## src/rtl/rsa_pkg.sv

```systemverilog
// Shared RSA constants, command encodings, FSM state type and the
// interleaved modular-multiply step used by the encryption/decryption engines.
package rsa_pkg;

  localparam int DATA_W = 13;
  localparam int EXP_W  = 13;
  localparam int OUT_W  = 16;
  localparam int CMD_W  = 3;
  localparam int CNT_W  = 4;

  localparam logic [DATA_W-1:0] DEFAULT_D = 13'd2753;
  localparam logic [DATA_W-1:0] DEFAULT_N = 13'd3233;

  localparam logic [CMD_W-1:0] CMD_IDLE   = 3'd0;
  localparam logic [CMD_W-1:0] CMD_START  = 3'd1;
  localparam logic [CMD_W-1:0] CMD_LOAD_D = 3'd2;
  localparam logic [CMD_W-1:0] CMD_LOAD_N = 3'd3;

  typedef enum logic [2:0] {
    ST_IDLE,
    ST_INIT,
    ST_BIT_START,
    ST_BIT_RUN,
    ST_DONE
  } state_t;

  // One MSB-first step: acc <- (2*acc + bit*a) mod n, with acc and a both < n.
  function automatic logic [DATA_W-1:0] mod_step(
    input logic [DATA_W-1:0] acc,
    input logic [DATA_W-1:0] a,
    input logic [DATA_W-1:0] n,
    input logic              b
  );
    logic [DATA_W:0] t;
    t = {acc, 1'b0};
    if (t >= {1'b0, n}) t = t - {1'b0, n};
    if (b) t = t + {1'b0, a};
    if (t >= {1'b0, n}) t = t - {1'b0, n};
    return t[DATA_W-1:0];
  endfunction

endpackage

```

## src/rtl/rsa_decryptor_if.sv

```systemverilog
// Command/data bus of the RSA decryptor: operand and command in, result and status out.
interface rsa_decryptor_if;
  import rsa_pkg::*;

  logic [DATA_W-1:0] data;
  logic [CMD_W-1:0]  input_data_type;
  logic [OUT_W-1:0]  output_data;
  logic              done;
  logic              busy;
  logic              error;

  modport master (
    output data, input_data_type,
    input  output_data, done, busy, error
  );

  modport slave (
    input  data, input_data_type,
    output output_data, done, busy, error
  );

endinterface

```

## src/rtl/rsa_mod_mul.sv

```systemverilog
// Sequential interleaved modular multiplier, one bit of b per cycle, MSB first.
// The first bit is consumed on the start edge, so valid pulses DATA_W cycles after start.
module rsa_mod_mul
  import rsa_pkg::*;
(
  input  logic              clk,
  input  logic              reset,
  input  logic              start,
  input  logic [DATA_W-1:0] a,
  input  logic [DATA_W-1:0] b,
  input  logic [DATA_W-1:0] n,
  output logic [DATA_W-1:0] p,
  output logic              valid
);

  logic [DATA_W-1:0] a_r, b_r, n_r, acc, acc_next;
  logic [CNT_W-1:0]  cnt;
  logic              running;

  assign acc_next = mod_step(acc, a_r, n_r, b_r[DATA_W-1]);
  assign p        = acc;

  always_ff @(posedge clk or posedge reset) begin
    if (reset) begin
      a_r     <= '0;
      b_r     <= '0;
      n_r     <= '0;
      acc     <= '0;
      cnt     <= '0;
      running <= 1'b0;
      valid   <= 1'b0;
    end else begin
      valid <= 1'b0;
      if (start) begin
        a_r     <= a;
        n_r     <= n;
        b_r     <= {b[DATA_W-2:0], 1'b0};
        acc     <= mod_step('0, a, n, b[DATA_W-1]);
        cnt     <= CNT_W'(DATA_W - 1);
        running <= 1'b1;
      end else if (running) begin
        acc <= acc_next;
        b_r <= {b_r[DATA_W-2:0], 1'b0};
        cnt <= cnt - 1'b1;
        if (cnt == CNT_W'(1)) begin
          running <= 1'b0;
          valid   <= 1'b1;
        end
      end
    end
  end

endmodule

```

## src/rtl/rsa_decryptor.sv

```systemverilog
// RSA decryption engine: m = c^d mod n by constant-time right-to-left
// square-and-multiply, with loadable key registers.
module rsa_decryptor
  import rsa_pkg::*;
(
  input logic            clk,
  input logic            reset,
  rsa_decryptor_if.slave bus
);

  state_t state, next_state;

  logic [DATA_W-1:0] key_d, key_n, c_reg, result, base, exp_reg;
  logic [DATA_W-1:0] p_a, p_b;
  logic [CNT_W-1:0]  bit_cnt;
  logic              mul_start, valid_a, valid_b;
  logic              reject, last_bit, mul_done;

  assign reject   = bus.data >= key_n;
  assign last_bit = bit_cnt == CNT_W'(EXP_W - 1);
  assign mul_done = valid_a && valid_b;

  rsa_mod_mul u_mul (
    .clk(clk), .reset(reset), .start(mul_start),
    .a(result), .b(base), .n(key_n), .p(p_a), .valid(valid_a)
  );

  rsa_mod_mul u_sqr (
    .clk(clk), .reset(reset), .start(mul_start),
    .a(base), .b(base), .n(key_n), .p(p_b), .valid(valid_b)
  );

  always_ff @(posedge clk or posedge reset) begin
    if (reset) state <= ST_IDLE;
    else       state <= next_state;
  end

  always_comb begin
    next_state = state;
    mul_start  = 1'b0;
    case (state)
      ST_IDLE, ST_DONE: begin
        if (bus.input_data_type == CMD_START)
          next_state = reject ? ST_DONE : ST_INIT;
      end
      ST_INIT:      next_state = ST_BIT_START;
      ST_BIT_START: begin
        mul_start  = 1'b1;
        next_state = ST_BIT_RUN;
      end
      ST_BIT_RUN: begin
        if (mul_done) next_state = last_bit ? ST_DONE : ST_BIT_START;
      end
      default:      next_state = ST_IDLE;
    endcase
  end

  // Commands are only honoured between decryptions, so key registers are stable while busy.
  always_ff @(posedge clk or posedge reset) begin
    if (reset) begin
      key_d           <= DEFAULT_D;
      key_n           <= DEFAULT_N;
      c_reg           <= '0;
      result          <= '0;
      base            <= '0;
      exp_reg         <= '0;
      bit_cnt         <= '0;
      bus.output_data <= '0;
      bus.done        <= 1'b0;
      bus.busy        <= 1'b0;
      bus.error       <= 1'b0;
    end else begin
      case (state)
        ST_IDLE, ST_DONE: begin
          case (bus.input_data_type)
            CMD_LOAD_D: key_d <= bus.data;
            CMD_LOAD_N: if (bus.data >= DATA_W'(2)) key_n <= bus.data;
            CMD_START: begin
              if (reject) begin
                bus.error       <= 1'b1;
                bus.done        <= 1'b1;
                bus.busy        <= 1'b0;
                bus.output_data <= '0;
              end else begin
                c_reg     <= bus.data;
                bus.error <= 1'b0;
                bus.done  <= 1'b0;
                bus.busy  <= 1'b1;
              end
            end
            default: ;
          endcase
        end
        ST_INIT: begin
          result  <= DATA_W'(1);
          base    <= c_reg;
          exp_reg <= key_d;
          bit_cnt <= '0;
        end
        ST_BIT_RUN: begin
          if (mul_done) begin
            if (exp_reg[0]) result <= p_a;
            base    <= p_b;
            exp_reg <= exp_reg >> 1;
            bit_cnt <= bit_cnt + 1'b1;
            if (last_bit) begin
              bus.output_data <= {{(OUT_W-DATA_W){1'b0}}, (exp_reg[0] ? p_a : result)};
              bus.done        <= 1'b1;
              bus.busy        <= 1'b0;
            end
          end
        end
        default: ;
      endcase
    end
  end

endmodule
```

## src/flat_wrapper.sv

```systemverilog
// flat-port wrapper written by rule: the top's interface ports become plain ports
module rsa_decryptor_flat import rsa_pkg::*;
  (clk, reset, bus_data, bus_input_data_type, bus_output_data, bus_done, bus_busy, bus_error);
  rsa_decryptor_if bus_i ();
  input logic clk;
  input logic reset;
  input wire logic [$bits(bus_i.data)-1:0] bus_data;
  input wire logic [$bits(bus_i.input_data_type)-1:0] bus_input_data_type;
  output wire logic [$bits(bus_i.output_data)-1:0] bus_output_data;
  output wire logic [$bits(bus_i.done)-1:0] bus_done;
  output wire logic [$bits(bus_i.busy)-1:0] bus_busy;
  output wire logic [$bits(bus_i.error)-1:0] bus_error;
  assign bus_i.data = bus_data;
  assign bus_i.input_data_type = bus_input_data_type;
  assign bus_output_data = bus_i.output_data;
  assign bus_done = bus_i.done;
  assign bus_busy = bus_i.busy;
  assign bus_error = bus_i.error;
  rsa_decryptor u_core (.clk(clk), .reset(reset), .bus(bus_i));
endmodule
```

## config.mk

```make
export PLATFORM = asap7
export DESIGN_NAME = rsa_decryptor_flat
export DESIGN_NICKNAME = d
export VERILOG_FILES = /design/src/rtl/rsa_pkg.sv /design/src/rtl/rsa_decryptor_if.sv /design/src/rtl/rsa_mod_mul.sv /design/src/rtl/rsa_decryptor.sv /design/src/flat_wrapper.sv
export SDC_FILE = /design/constraint.sdc
export NUM_CORES = 1
export LEC_CHECK = 0
export ABC_AREA = 1
export BUFFER_PORTS_ARGS = -buffer_cell BUFx2_ASAP7_75t_R
export CAP_MARGIN = 5
export CORE_AREA = 1 1 25.6 25.8
export CORNER = TC
export CTS_CLUSTER_SIZE = 20
export DETAILED_ROUTE_END_ITERATION = 10
export DIE_AREA = 0 0 26.6 26.8
export PLACE_DENSITY = 0.68
export SLEW_MARGIN = 20
export SYNTH_ARGS = -nofsm -noshare
export SYNTH_HDL_FRONTEND = slang
export SYNTH_SLANG_ARGS = --single-unit
export TNS_END_PERCENT = 30
```

## constraint.sdc

```tcl
# times in ps, capacitances in fF
create_clock -name clk -period 1010 [get_ports clk]
set_input_delay 101 -clock clk [delete_from_list [all_inputs] [get_ports clk]]
set_output_delay 101 -clock clk [all_outputs]
set_load 0.5 [all_outputs]
```

==> run summary, run 1 <==
## STA
• Highest Clock Rate: 1.11 GHz
• final max-slew violation count: 0
• slew at the pin with the worst max-slew slack: 246 ps
• shortest clock period the worst path allows after layout: 904 ps
• Slew headroom: 23.1%
• final setup violation count: 0
• RSZ-0062 raised after global routing: false
• final total negative setup slack: 0 ps
• Final Hold Violating Endpoints: 0
• skew final: 8.09 ps
• Final Cycle Share: 89.5%

## Final layout
• cell area after layout: 299 um2
• count of filler cells inserted in the layout: 3,170
• layout overhead on the synthesized area: 4.65%
• FF/Latch Area: 76.6 um2
• antenna cells: 0
• fraction of final layout cells sized beyond drive strength 1: 15.9%
• layout net count: 2,594
• total area of multi-input combinational cells: 182 um2
• final design utilization: 49.6%

## Clock tree
• Num CTS Buffers: 14
• Clock Path Buffers: 3
• post-cts repair resize count: 0
• clock root cell: BUFx8_ASAP7_75t_R
• clock sinks: 202
• CTS hold repair buffers: 0
• post-CTS clock slew at the launch and capture registers of the worst setup and hold paths: 15 ps
• CTS tree: done
• deepest level of the CTS H-tree: 1
• number of buffers inserted to repair setup after CTS: 0
• clock insertion delay at the later pin of the skew report: 84 ps

## Global route
• total grt overflow: 0
• pin count of the biggest net entering global routing: 133
• vias in the first global route: 18,400
• global-route wire length before repair: 9.94 mm
• global routing usage summed across all routing layers: 10.7%

## Setup path
• highest fanout seen on the critical path: 20
• Critical Path Slowest Stage Cell: DFFASRHQNx1_ASAP7_75t_R
• CP startpoint: u_core.u_mul.p[0]
• Data arrival, critical path: 968 ps
• Most common cell on crit path: OAI21x1_ASAP7_75t_R
• sort of element at the start of the critical path: flip-flop
• cell depth of the worst flop-to-flop path: 27
• CP endpoint kind: flip-flop
• slowest stage delay, CP: 85 ps
• Critical Setup Path Class: flip-flop to flip-flop
• worst-case register-to-register setup slack: 106 ps
• RR Startpoint: u_core.u_mul.p[0]
• capture point of the critical path: u_core.u_mul.p[7]
• required time of the worst setup path: 1074 ps
• capture instance of the worst register-to-register path: u_core.u_mul.p[7]

## Floorplanning
• overall die height: 26.8 um
• effective utilization at floorplan: 47.4%
• die span in x: 26.6 um
• cell row count: 91
• die area: 713 um2
• ports placed on the boundary: 37
• placeable core region: 604 um2

## Route
• Post-Route WL: 6.49 mm
• count of nets left with antenna violations after detail routing: 0
• First DRT Iteration DRCs: 510
• length of the first detailed-routing pass in iterations: 4
• total number of vias: 20,900
• average wire length per cell after detail routing: 2.36 um
• Remaining DRCs: 0
• routed vias/inst: 7.63

## Power
• pwr/cell area: 1170 mW/mm2
• standby leakage power: 275 nW
• Worst VDD drop: 0.00120 V

## Place
• I/O Buffers: 33
• GP Congestion: 0.628
• DP Wirelength: 5.19 mm
• Placed Area: 294 um2

## Logic synthesis
• synth unique cells: 46
• most used flip-flop cell after synthesis: DFFASRHQNx1_ASAP7_75t_R
• Seq/Total Area, Yosys: 26.8%
• flip-flop and latch count after synthesis: 202
• synthesized area: 286 um2
• count of warnings emitted by yosys: 1
• post-synthesis average cell area: 0.119 um2
• ys async rst share: 100%
• cell count after synthesis: 2,399

## Run status
• status: finished, final reports clean

## Job
• number of maximum-capacitance constraint violations: 0

## Hold path
• class of the most critical hold timing path: primary input to async pin

==> placed cells by master (no fill, tap or decap), types with 78 or more instances in the layout <==
cell and instances:
INVx1_ASAP7_75t_R 334, XOR2x2_ASAP7_75t_R 78, NOR2x1_ASAP7_75t_R 320, DFFASRHQNx1_ASAP7_75t_R 202, AOI21x1_ASAP7_75t_R 200, AND2x2_ASAP7_75t_R 84, AO21x1_ASAP7_75t_R 225, OAI21x1_ASAP7_75t_R 193
NAND2x1_ASAP7_75t_R 254, AND3x1_ASAP7_75t_R 81, TIEHIx1_ASAP7_75t_R 202
==> area by class of cell <==
class,count,share of cell area [%]
clock buffer,17,1.51
clock inverter,3,0.0926
inverter,364,5.54
multi-input combinational,1721,60.9
sequential,202,25.6
tap,182,1.77
tie,205,3.00
timing repair buffer,51,1.61
==> synth_stat cells (4+ instances only) <==
cell,n,area share (%)
INVx2_ASAP7_75t_R,22,0.45
OR4x1_ASAP7_75t_R,5,0.18
AO221x1_ASAP7_75t_R,25,1.3
OA22x2_ASAP7_75t_R,4,0.20
XNOR2x2_ASAP7_75t_R,19,1.1
NAND2x1_ASAP7_75t_R,254,7.8
BUFx2_ASAP7_75t_R,75,1.9
INVx3_ASAP7_75t_R,4,0.10
INVx1_ASAP7_75t_R,336,5.1
NOR2x2_ASAP7_75t_R,14,0.71
AOI211x1_ASAP7_75t_R,4,0.24
BUFx3_ASAP7_75t_R,10,0.31
NOR3x1_ASAP7_75t_R,12,0.67
XOR2x2_ASAP7_75t_R,78,4.4
AND4x1_ASAP7_75t_R,8,0.29
BUFx12f_ASAP7_75t_R,6,0.55
OA21x2_ASAP7_75t_R,53,1.9
AOI21x1_ASAP7_75t_R,200,8.2
OR3x1_ASAP7_75t_R,16,0.49
MAJx2_ASAP7_75t_R,8,0.37
BUFx6f_ASAP7_75t_R,15,0.76
FAx1_ASAP7_75t_R,17,1.2
AO21x1_ASAP7_75t_R,225,6.9
AND3x1_ASAP7_75t_R,81,2.5
DFFASRHQNx1_ASAP7_75t_R,202,27
NOR2x1_ASAP7_75t_R,320,9.8
NAND3x1_ASAP7_75t_R,43,2.4
AND2x2_ASAP7_75t_R,84,2.6
OA211x2_ASAP7_75t_R,18,0.73
OAI21x1_ASAP7_75t_R,193,7.9
NAND2x2_ASAP7_75t_R,23,1.2
==> critical path, delay by kind of cell (launching register included) <==
family	cells	cell delay (ps)
AND/OR/NAND/NOR	13	373
XOR/XNOR	1	50
adder cells (fa/ha/maj)	1	58
flip-flops	1	85
buffers and inverters	3	68
AO/OA/AOI/OAI	9	230
==> worst min-delay path by stage <==
stage,from,end,cells after the start,slack (ps)
2_1_floorplan,u_core.bus.output_data[0],u_core.bus.output_data[0],1,55
4_1_cts,bus_data[6],u_core.key_d[6],2,45
3_3_place_gp,u_core.bus.output_data[0],u_core.bus.output_data[0],1,57
3_5_place_dp,u_core.bus.output_data[0],u_core.bus.output_data[0],1,57
5_1_grt,reset,u_core.bus.output_data[4],2,37
6_report,reset,u_core.bus.output_data[4],2,37
==> routing by layer <==
layer	vias to the layer above	track usage [%]	wire length [um]
M1	7811	-	-
M2	11900	26.3	2460
M3	1202	23.2	3370
M4	63	1.27	577
M5	0	1.04	78
M6	0	0	0
M7	-	0	0
==> cells by family after synthesis <==
group | share of synthesized area (%)
flops | 26.8
xor+xnor | 5.56
simple gates | 28.8
fa+ha+maj | 1.58
buf+inv | 9.47
other cells | 0.0306
compound gates | 27.8
==> stage by stage <==
stage | power, mW | std cells | hold WS [ps] | setup slack (ps)
detailed placement | 0.173 | 2724 | 57.3 | 116
floorplan | 0.171 | 2602 | 54.8 | 126
global route | 0.361 | 2745 | 37.2 | 73.2
finish | 0.351 | 2745 | 36.7 | 106
CTS | 0.352 | 2744 | 45.2 | 119
global placement | 0.173 | 2722 | 57.1 | 130
==> where the power goes <==
part | total (mW) | leakage, nW | switching (mW) | internal (mW)
clock network | 0.181 | 7.32 | 0.0861 | 0.0951
logic | 0.0148 | 234 | 0.0123 | 0.00226
registers | 0.155 | 33.4 | 0 | 0.155
total | 0.351 | 275 | 0.0984 | 0.253
Power figures use the tool's default switching activity.
==> run 2: changes to the inputs <==
- ABC_AREA: 1 -> unset
- CORE_AREA: 1 1 25.6 25.8 -> 1 1 24.7 24.9
- DIE_AREA: 0 0 26.6 26.8 -> 0 0 25.7 25.9
- PLACE_DENSITY: 0.68 -> 0.69
==> run 2 against run 1 <==
Net effect:
- final area shrank 6.1%
- setup slack lost 59 ps
- core utilization grew 0.44 points
- via count shrank 3.9%
- global-route usage grew 0.52 points
- die area shrank 6.6%
- sequential cell count is the same
- synthesized cell count shrank 16%
- final cell count shrank 14%
- critical path type unchanged
- highest routed layer unchanged
==> run summary, run 2 <==
## Logic synthesis
• cell count after synthesis: 2,025, was 2,399
• most frequent cell after synthesis: NAND2x1_ASAP7_75t_R, was INVx1_ASAP7_75t_R
• Seq/Total Area, Yosys: 28.6%, was 26.8%
• leading cell types by count after synthesis: NAND2x1_ASAP7_75t_R, DFFASRHQNx1_ASAP7_75t_R, AO21x1_ASAP7_75t_R, INVx1_ASAP7_75t_R, OA21x2_ASAP7_75t_R, was INVx1_ASAP7_75t_R, NOR2x1_ASAP7_75t_R, NAND2x1_ASAP7_75t_R, AO21x1_ASAP7_75t_R, DFFASRHQNx1_ASAP7_75t_R
• most used flip-flop cell after synthesis: DFFASRHQNx1_ASAP7_75t_R, unchanged
• post-synthesis average cell area: 0.132 um2, was 0.119 um2
• flip-flop and latch count after synthesis: 202, unchanged
• synth unique cells: 54, was 46
• biggest area consumer among synthesized cells: DFFASRHQNx1_ASAP7_75t_R, unchanged
• synthesized area: 267 um2, was 286 um2
• top cells by area, synth: DFFASRHQNx1_ASAP7_75t_R, NAND2x1_ASAP7_75t_R, XNOR2x2_ASAP7_75t_R, AO21x1_ASAP7_75t_R, OA21x2_ASAP7_75t_R, was DFFASRHQNx1_ASAP7_75t_R, NOR2x1_ASAP7_75t_R, AOI21x1_ASAP7_75t_R, OAI21x1_ASAP7_75t_R, NAND2x1_ASAP7_75t_R
• ys async rst share: 100%, unchanged
• share of the synthesized area in the top cell type: 28.6%, was 26.8%
• count of warnings emitted by yosys: 1, unchanged

## STA
• Highest Clock Rate: 1.04 GHz, was 1.11 GHz
• final max-slew violation count: 0, unchanged
• Slew headroom: 26.3%, was 23.1%
• Final Hold Violating Endpoints: 0, unchanged
• final setup violation count: 0, unchanged
• final total negative setup slack: 0 ps, unchanged
• Final Cycle Share: 95.3%, was 89.5%
• shortest clock period the worst path allows after layout: 963 ps, was 904 ps
• RSZ-0062 raised after global routing: false, unchanged
• skew final: 9.17 ps, was 8.09 ps
• slew at the pin with the worst max-slew slack: 236 ps, was 246 ps

## Global route
• global-route wire length before repair: 9.72 mm, was 9.94 mm
• total grt overflow: 0, unchanged
• GRT M4 Usage: 1.59%, was 1.27%
• pin count of the biggest net entering global routing: 82, was 133
• global routing usage summed across all routing layers: 11.3%, was 10.7%
• M3 GRT Util: 24.5%, was 23.2%
• M2 Use GR: 27.0%, was 26.3%
• grt peak-use layer: M2, unchanged
• vias in the first global route: 17,500, was 18,400

## Clock tree
• Clock Path Buffers: 3, unchanged
• number of buffers inserted to repair setup after CTS: 0, unchanged
• Num CTS Buffers: 14, unchanged
• post-cts repair resize count: 0, unchanged
• clock sinks: 202, unchanged
• CTS hold repair buffers: 0, unchanged
• deepest level of the CTS H-tree: 1, unchanged
• post-CTS clock slew at the launch and capture registers of the worst setup and hold paths: 16 ps, was 15 ps
• clock insertion delay at the later pin of the skew report: 84 ps, about the same
• CTS tree: done, unchanged
• clock root cell: BUFx8_ASAP7_75t_R, unchanged

## Floorplanning
• overall die height: 25.9 um, was 26.8 um
• cell row count: 88, was 91
• placeable core region: 562 um2, was 604 um2
• die area: 666 um2, was 713 um2
• effective utilization at floorplan: 47.6%, was 47.4%
• ports placed on the boundary: 37, unchanged
• die span in x: 25.7 um, was 26.6 um

## Job
• number of maximum-capacitance constraint violations: 0, unchanged

## Run status
• status: finished, final reports clean, unchanged

## Final layout
• cell area after layout: 281 um2, was 299 um2
• fraction of final layout cells sized beyond drive strength 1: 32.4%, was 15.9%
• layout net count: 2,212, was 2,594
• most common cell after layout, fill and taps aside: NAND2x1_ASAP7_75t_R, was INVx1_ASAP7_75t_R
• final standard cell count with taps included and fillers excluded: 2,357, was 2,745
• antenna cells: 0, unchanged
• layout overhead on the synthesized area: 5.15%, was 4.65%
• highest-count cells in the layout ignoring fill and taps: NAND2x1_ASAP7_75t_R, DFFASRHQNx1_ASAP7_75t_R, TIEHIx1_ASAP7_75t_R, was INVx1_ASAP7_75t_R, NOR2x1_ASAP7_75t_R, NAND2x1_ASAP7_75t_R

## Setup path
• Critical Setup Path Class: flip-flop to flip-flop, unchanged
• Data arrival, critical path: 1037 ps, was 968 ps
• CP endpoint kind: flip-flop, unchanged
• sort of element at the start of the critical path: flip-flop, unchanged
• worst-case register-to-register setup slack: 47 ps, was 106 ps
• Critical Path Slowest Stage Cell: DFFASRHQNx1_ASAP7_75t_R, unchanged
• capture instance of the worst register-to-register path: u_core.u_sqr.p[3], was u_core.u_mul.p[7]
• slowest stage delay, CP: 71 ps, was 85 ps
• required time of the worst setup path: 1084 ps, was 1074 ps
• number of buffers and inverters on the critical path: 6, was 3
• highest fanout seen on the critical path: 16, was 20
• cell depth of the worst flop-to-flop path: 27, unchanged
• capture point of the critical path: u_core.u_sqr.p[3], was u_core.u_mul.p[7]
• RR Startpoint: u_core.u_sqr.p[0], was u_core.u_mul.p[0]
• CP startpoint: u_core.u_sqr.p[0], was u_core.u_mul.p[0]
• cell class contributing the biggest share of worst-path delay: compound AO/OA/AOI/OAI gates, was simple AND/OR/NAND/NOR gates
• total number of cells along the worst setup path: 27, unchanged

## Place
• number of placed instances with taps included: 2,337, was 2,724
• Placed Area: 276 um2, was 294 um2
• GP Congestion: 0.610, was 0.628
• I/O Buffers: 33, unchanged
• DP Wirelength: 4.85 mm, was 5.19 mm

## Route
• average wire length per cell after detail routing: 2.72 um, was 2.36 um
• First DRT Iteration DRCs: 539, was 510
• Post-Route WL: 6.40 mm, was 6.49 mm
• detailed-routed wire length on M4: 690 um, was 577 um
• Remaining DRCs: 0, unchanged
• routed vias/inst: 8.54, was 7.63
• count of nets left with antenna violations after detail routing: 0, unchanged
• detailed-routing wirelength on M2: 2.30 mm, was 2.46 mm
• total length of routed M3 wires: 3.32 mm, was 3.37 mm
• length of the first detailed-routing pass in iterations: 4, unchanged
• total number of vias: 20,100, was 20,900

## Hold path
• Cells on Worst Hold Path: 3
• class of the most critical hold timing path: primary input to flip-flop, was primary input to async pin

==> run 2: cell types whose count changed after synthesis, sizes merged, moves of 50 or more <==
cell	delta
XNOR2	+99
OAI21	-155
AOI21	-154
INV	-195
OA21	+81
AO21	-56
MAJ	+68
XOR2	-57
OA211	+50
NAND2	-55
NOR2	-256
==> run 2: per-stage QoR <==
step | worst slack, ps | util, % | hold WS [ps]
4_1_cts | 58.8 | 50.0 | 47.4
3_3_place_gp | 70.3 | 49.2 | 57.1
3_5_place_dp | 56.4 | 49.2 | 57.7
2_1_floorplan | 115 | - | 54.8
6_report | 47.4 | 50.0 | 48.6
5_1_grt | 22.8 | 50.0 | 46.1
==> run 2: how the worst min path moves through the flow <==
stage,from,endpoint,slack (ps)
2_1_floorplan,u_core.exp_reg[12],u_core.exp_reg[12],55
3_3_place_gp,u_core.exp_reg[12],u_core.exp_reg[12],57
3_5_place_dp,u_core.exp_reg[12],u_core.exp_reg[12],58
4_1_cts,bus_input_data_type[2],u_core.bus.error,47
5_1_grt,bus_input_data_type[2],u_core.bus.error,46
6_report,bus_input_data_type[2],u_core.bus.error,49
==> run 2: kinds of logic after synthesis <==
family                     share of synthesized area (%)
other                                             0.0327
adders and majority gates                           5.03
DFF                                                 28.6
xor gates and xnor gates                            8.49
AOI/OAI and AO/OA                                   28.5
and+or+nand+nor                                     22.5
buffers and inverters                               6.81
==> run 2: per-layer routing <==
| metal | vias to the layer above | part of all wire [%] |
|---|---|---|
| M7 | - | 0 |
| M1 | 7187 | - |
| M2 | 11400 | 36 |
| M3 | 1410 | 52 |
| M4 | 93 | 11 |
| M5 | 0 | 1.4 |
| M6 | 0 | 0 |
==> run 2: cell type report <==
type,instances,area (um2)
Clock buffer,17,4.52
Clock inverter,3,0.277
Fill cell,2784,281
Inverter,169,7.60
Multi-Input combinational cell,1517,172
Sequential cell,202,76.6
Tap cell,176,5.13
Tie cell,205,8.97
Timing Repair Buffer,68,5.58
==> run 2: worst min-delay path, delay by kind of cell <==
kind | cells | cell delay [ps]
buffers and inverters | 1 | 15
and+or+nand+nor | 1 | 19
AOI/OAI and AO/OA | 1 | 10
Power of run 2 is not shown: default switching activity piles up to over one toggle a cycle in this logic, so the estimate is an artifact.
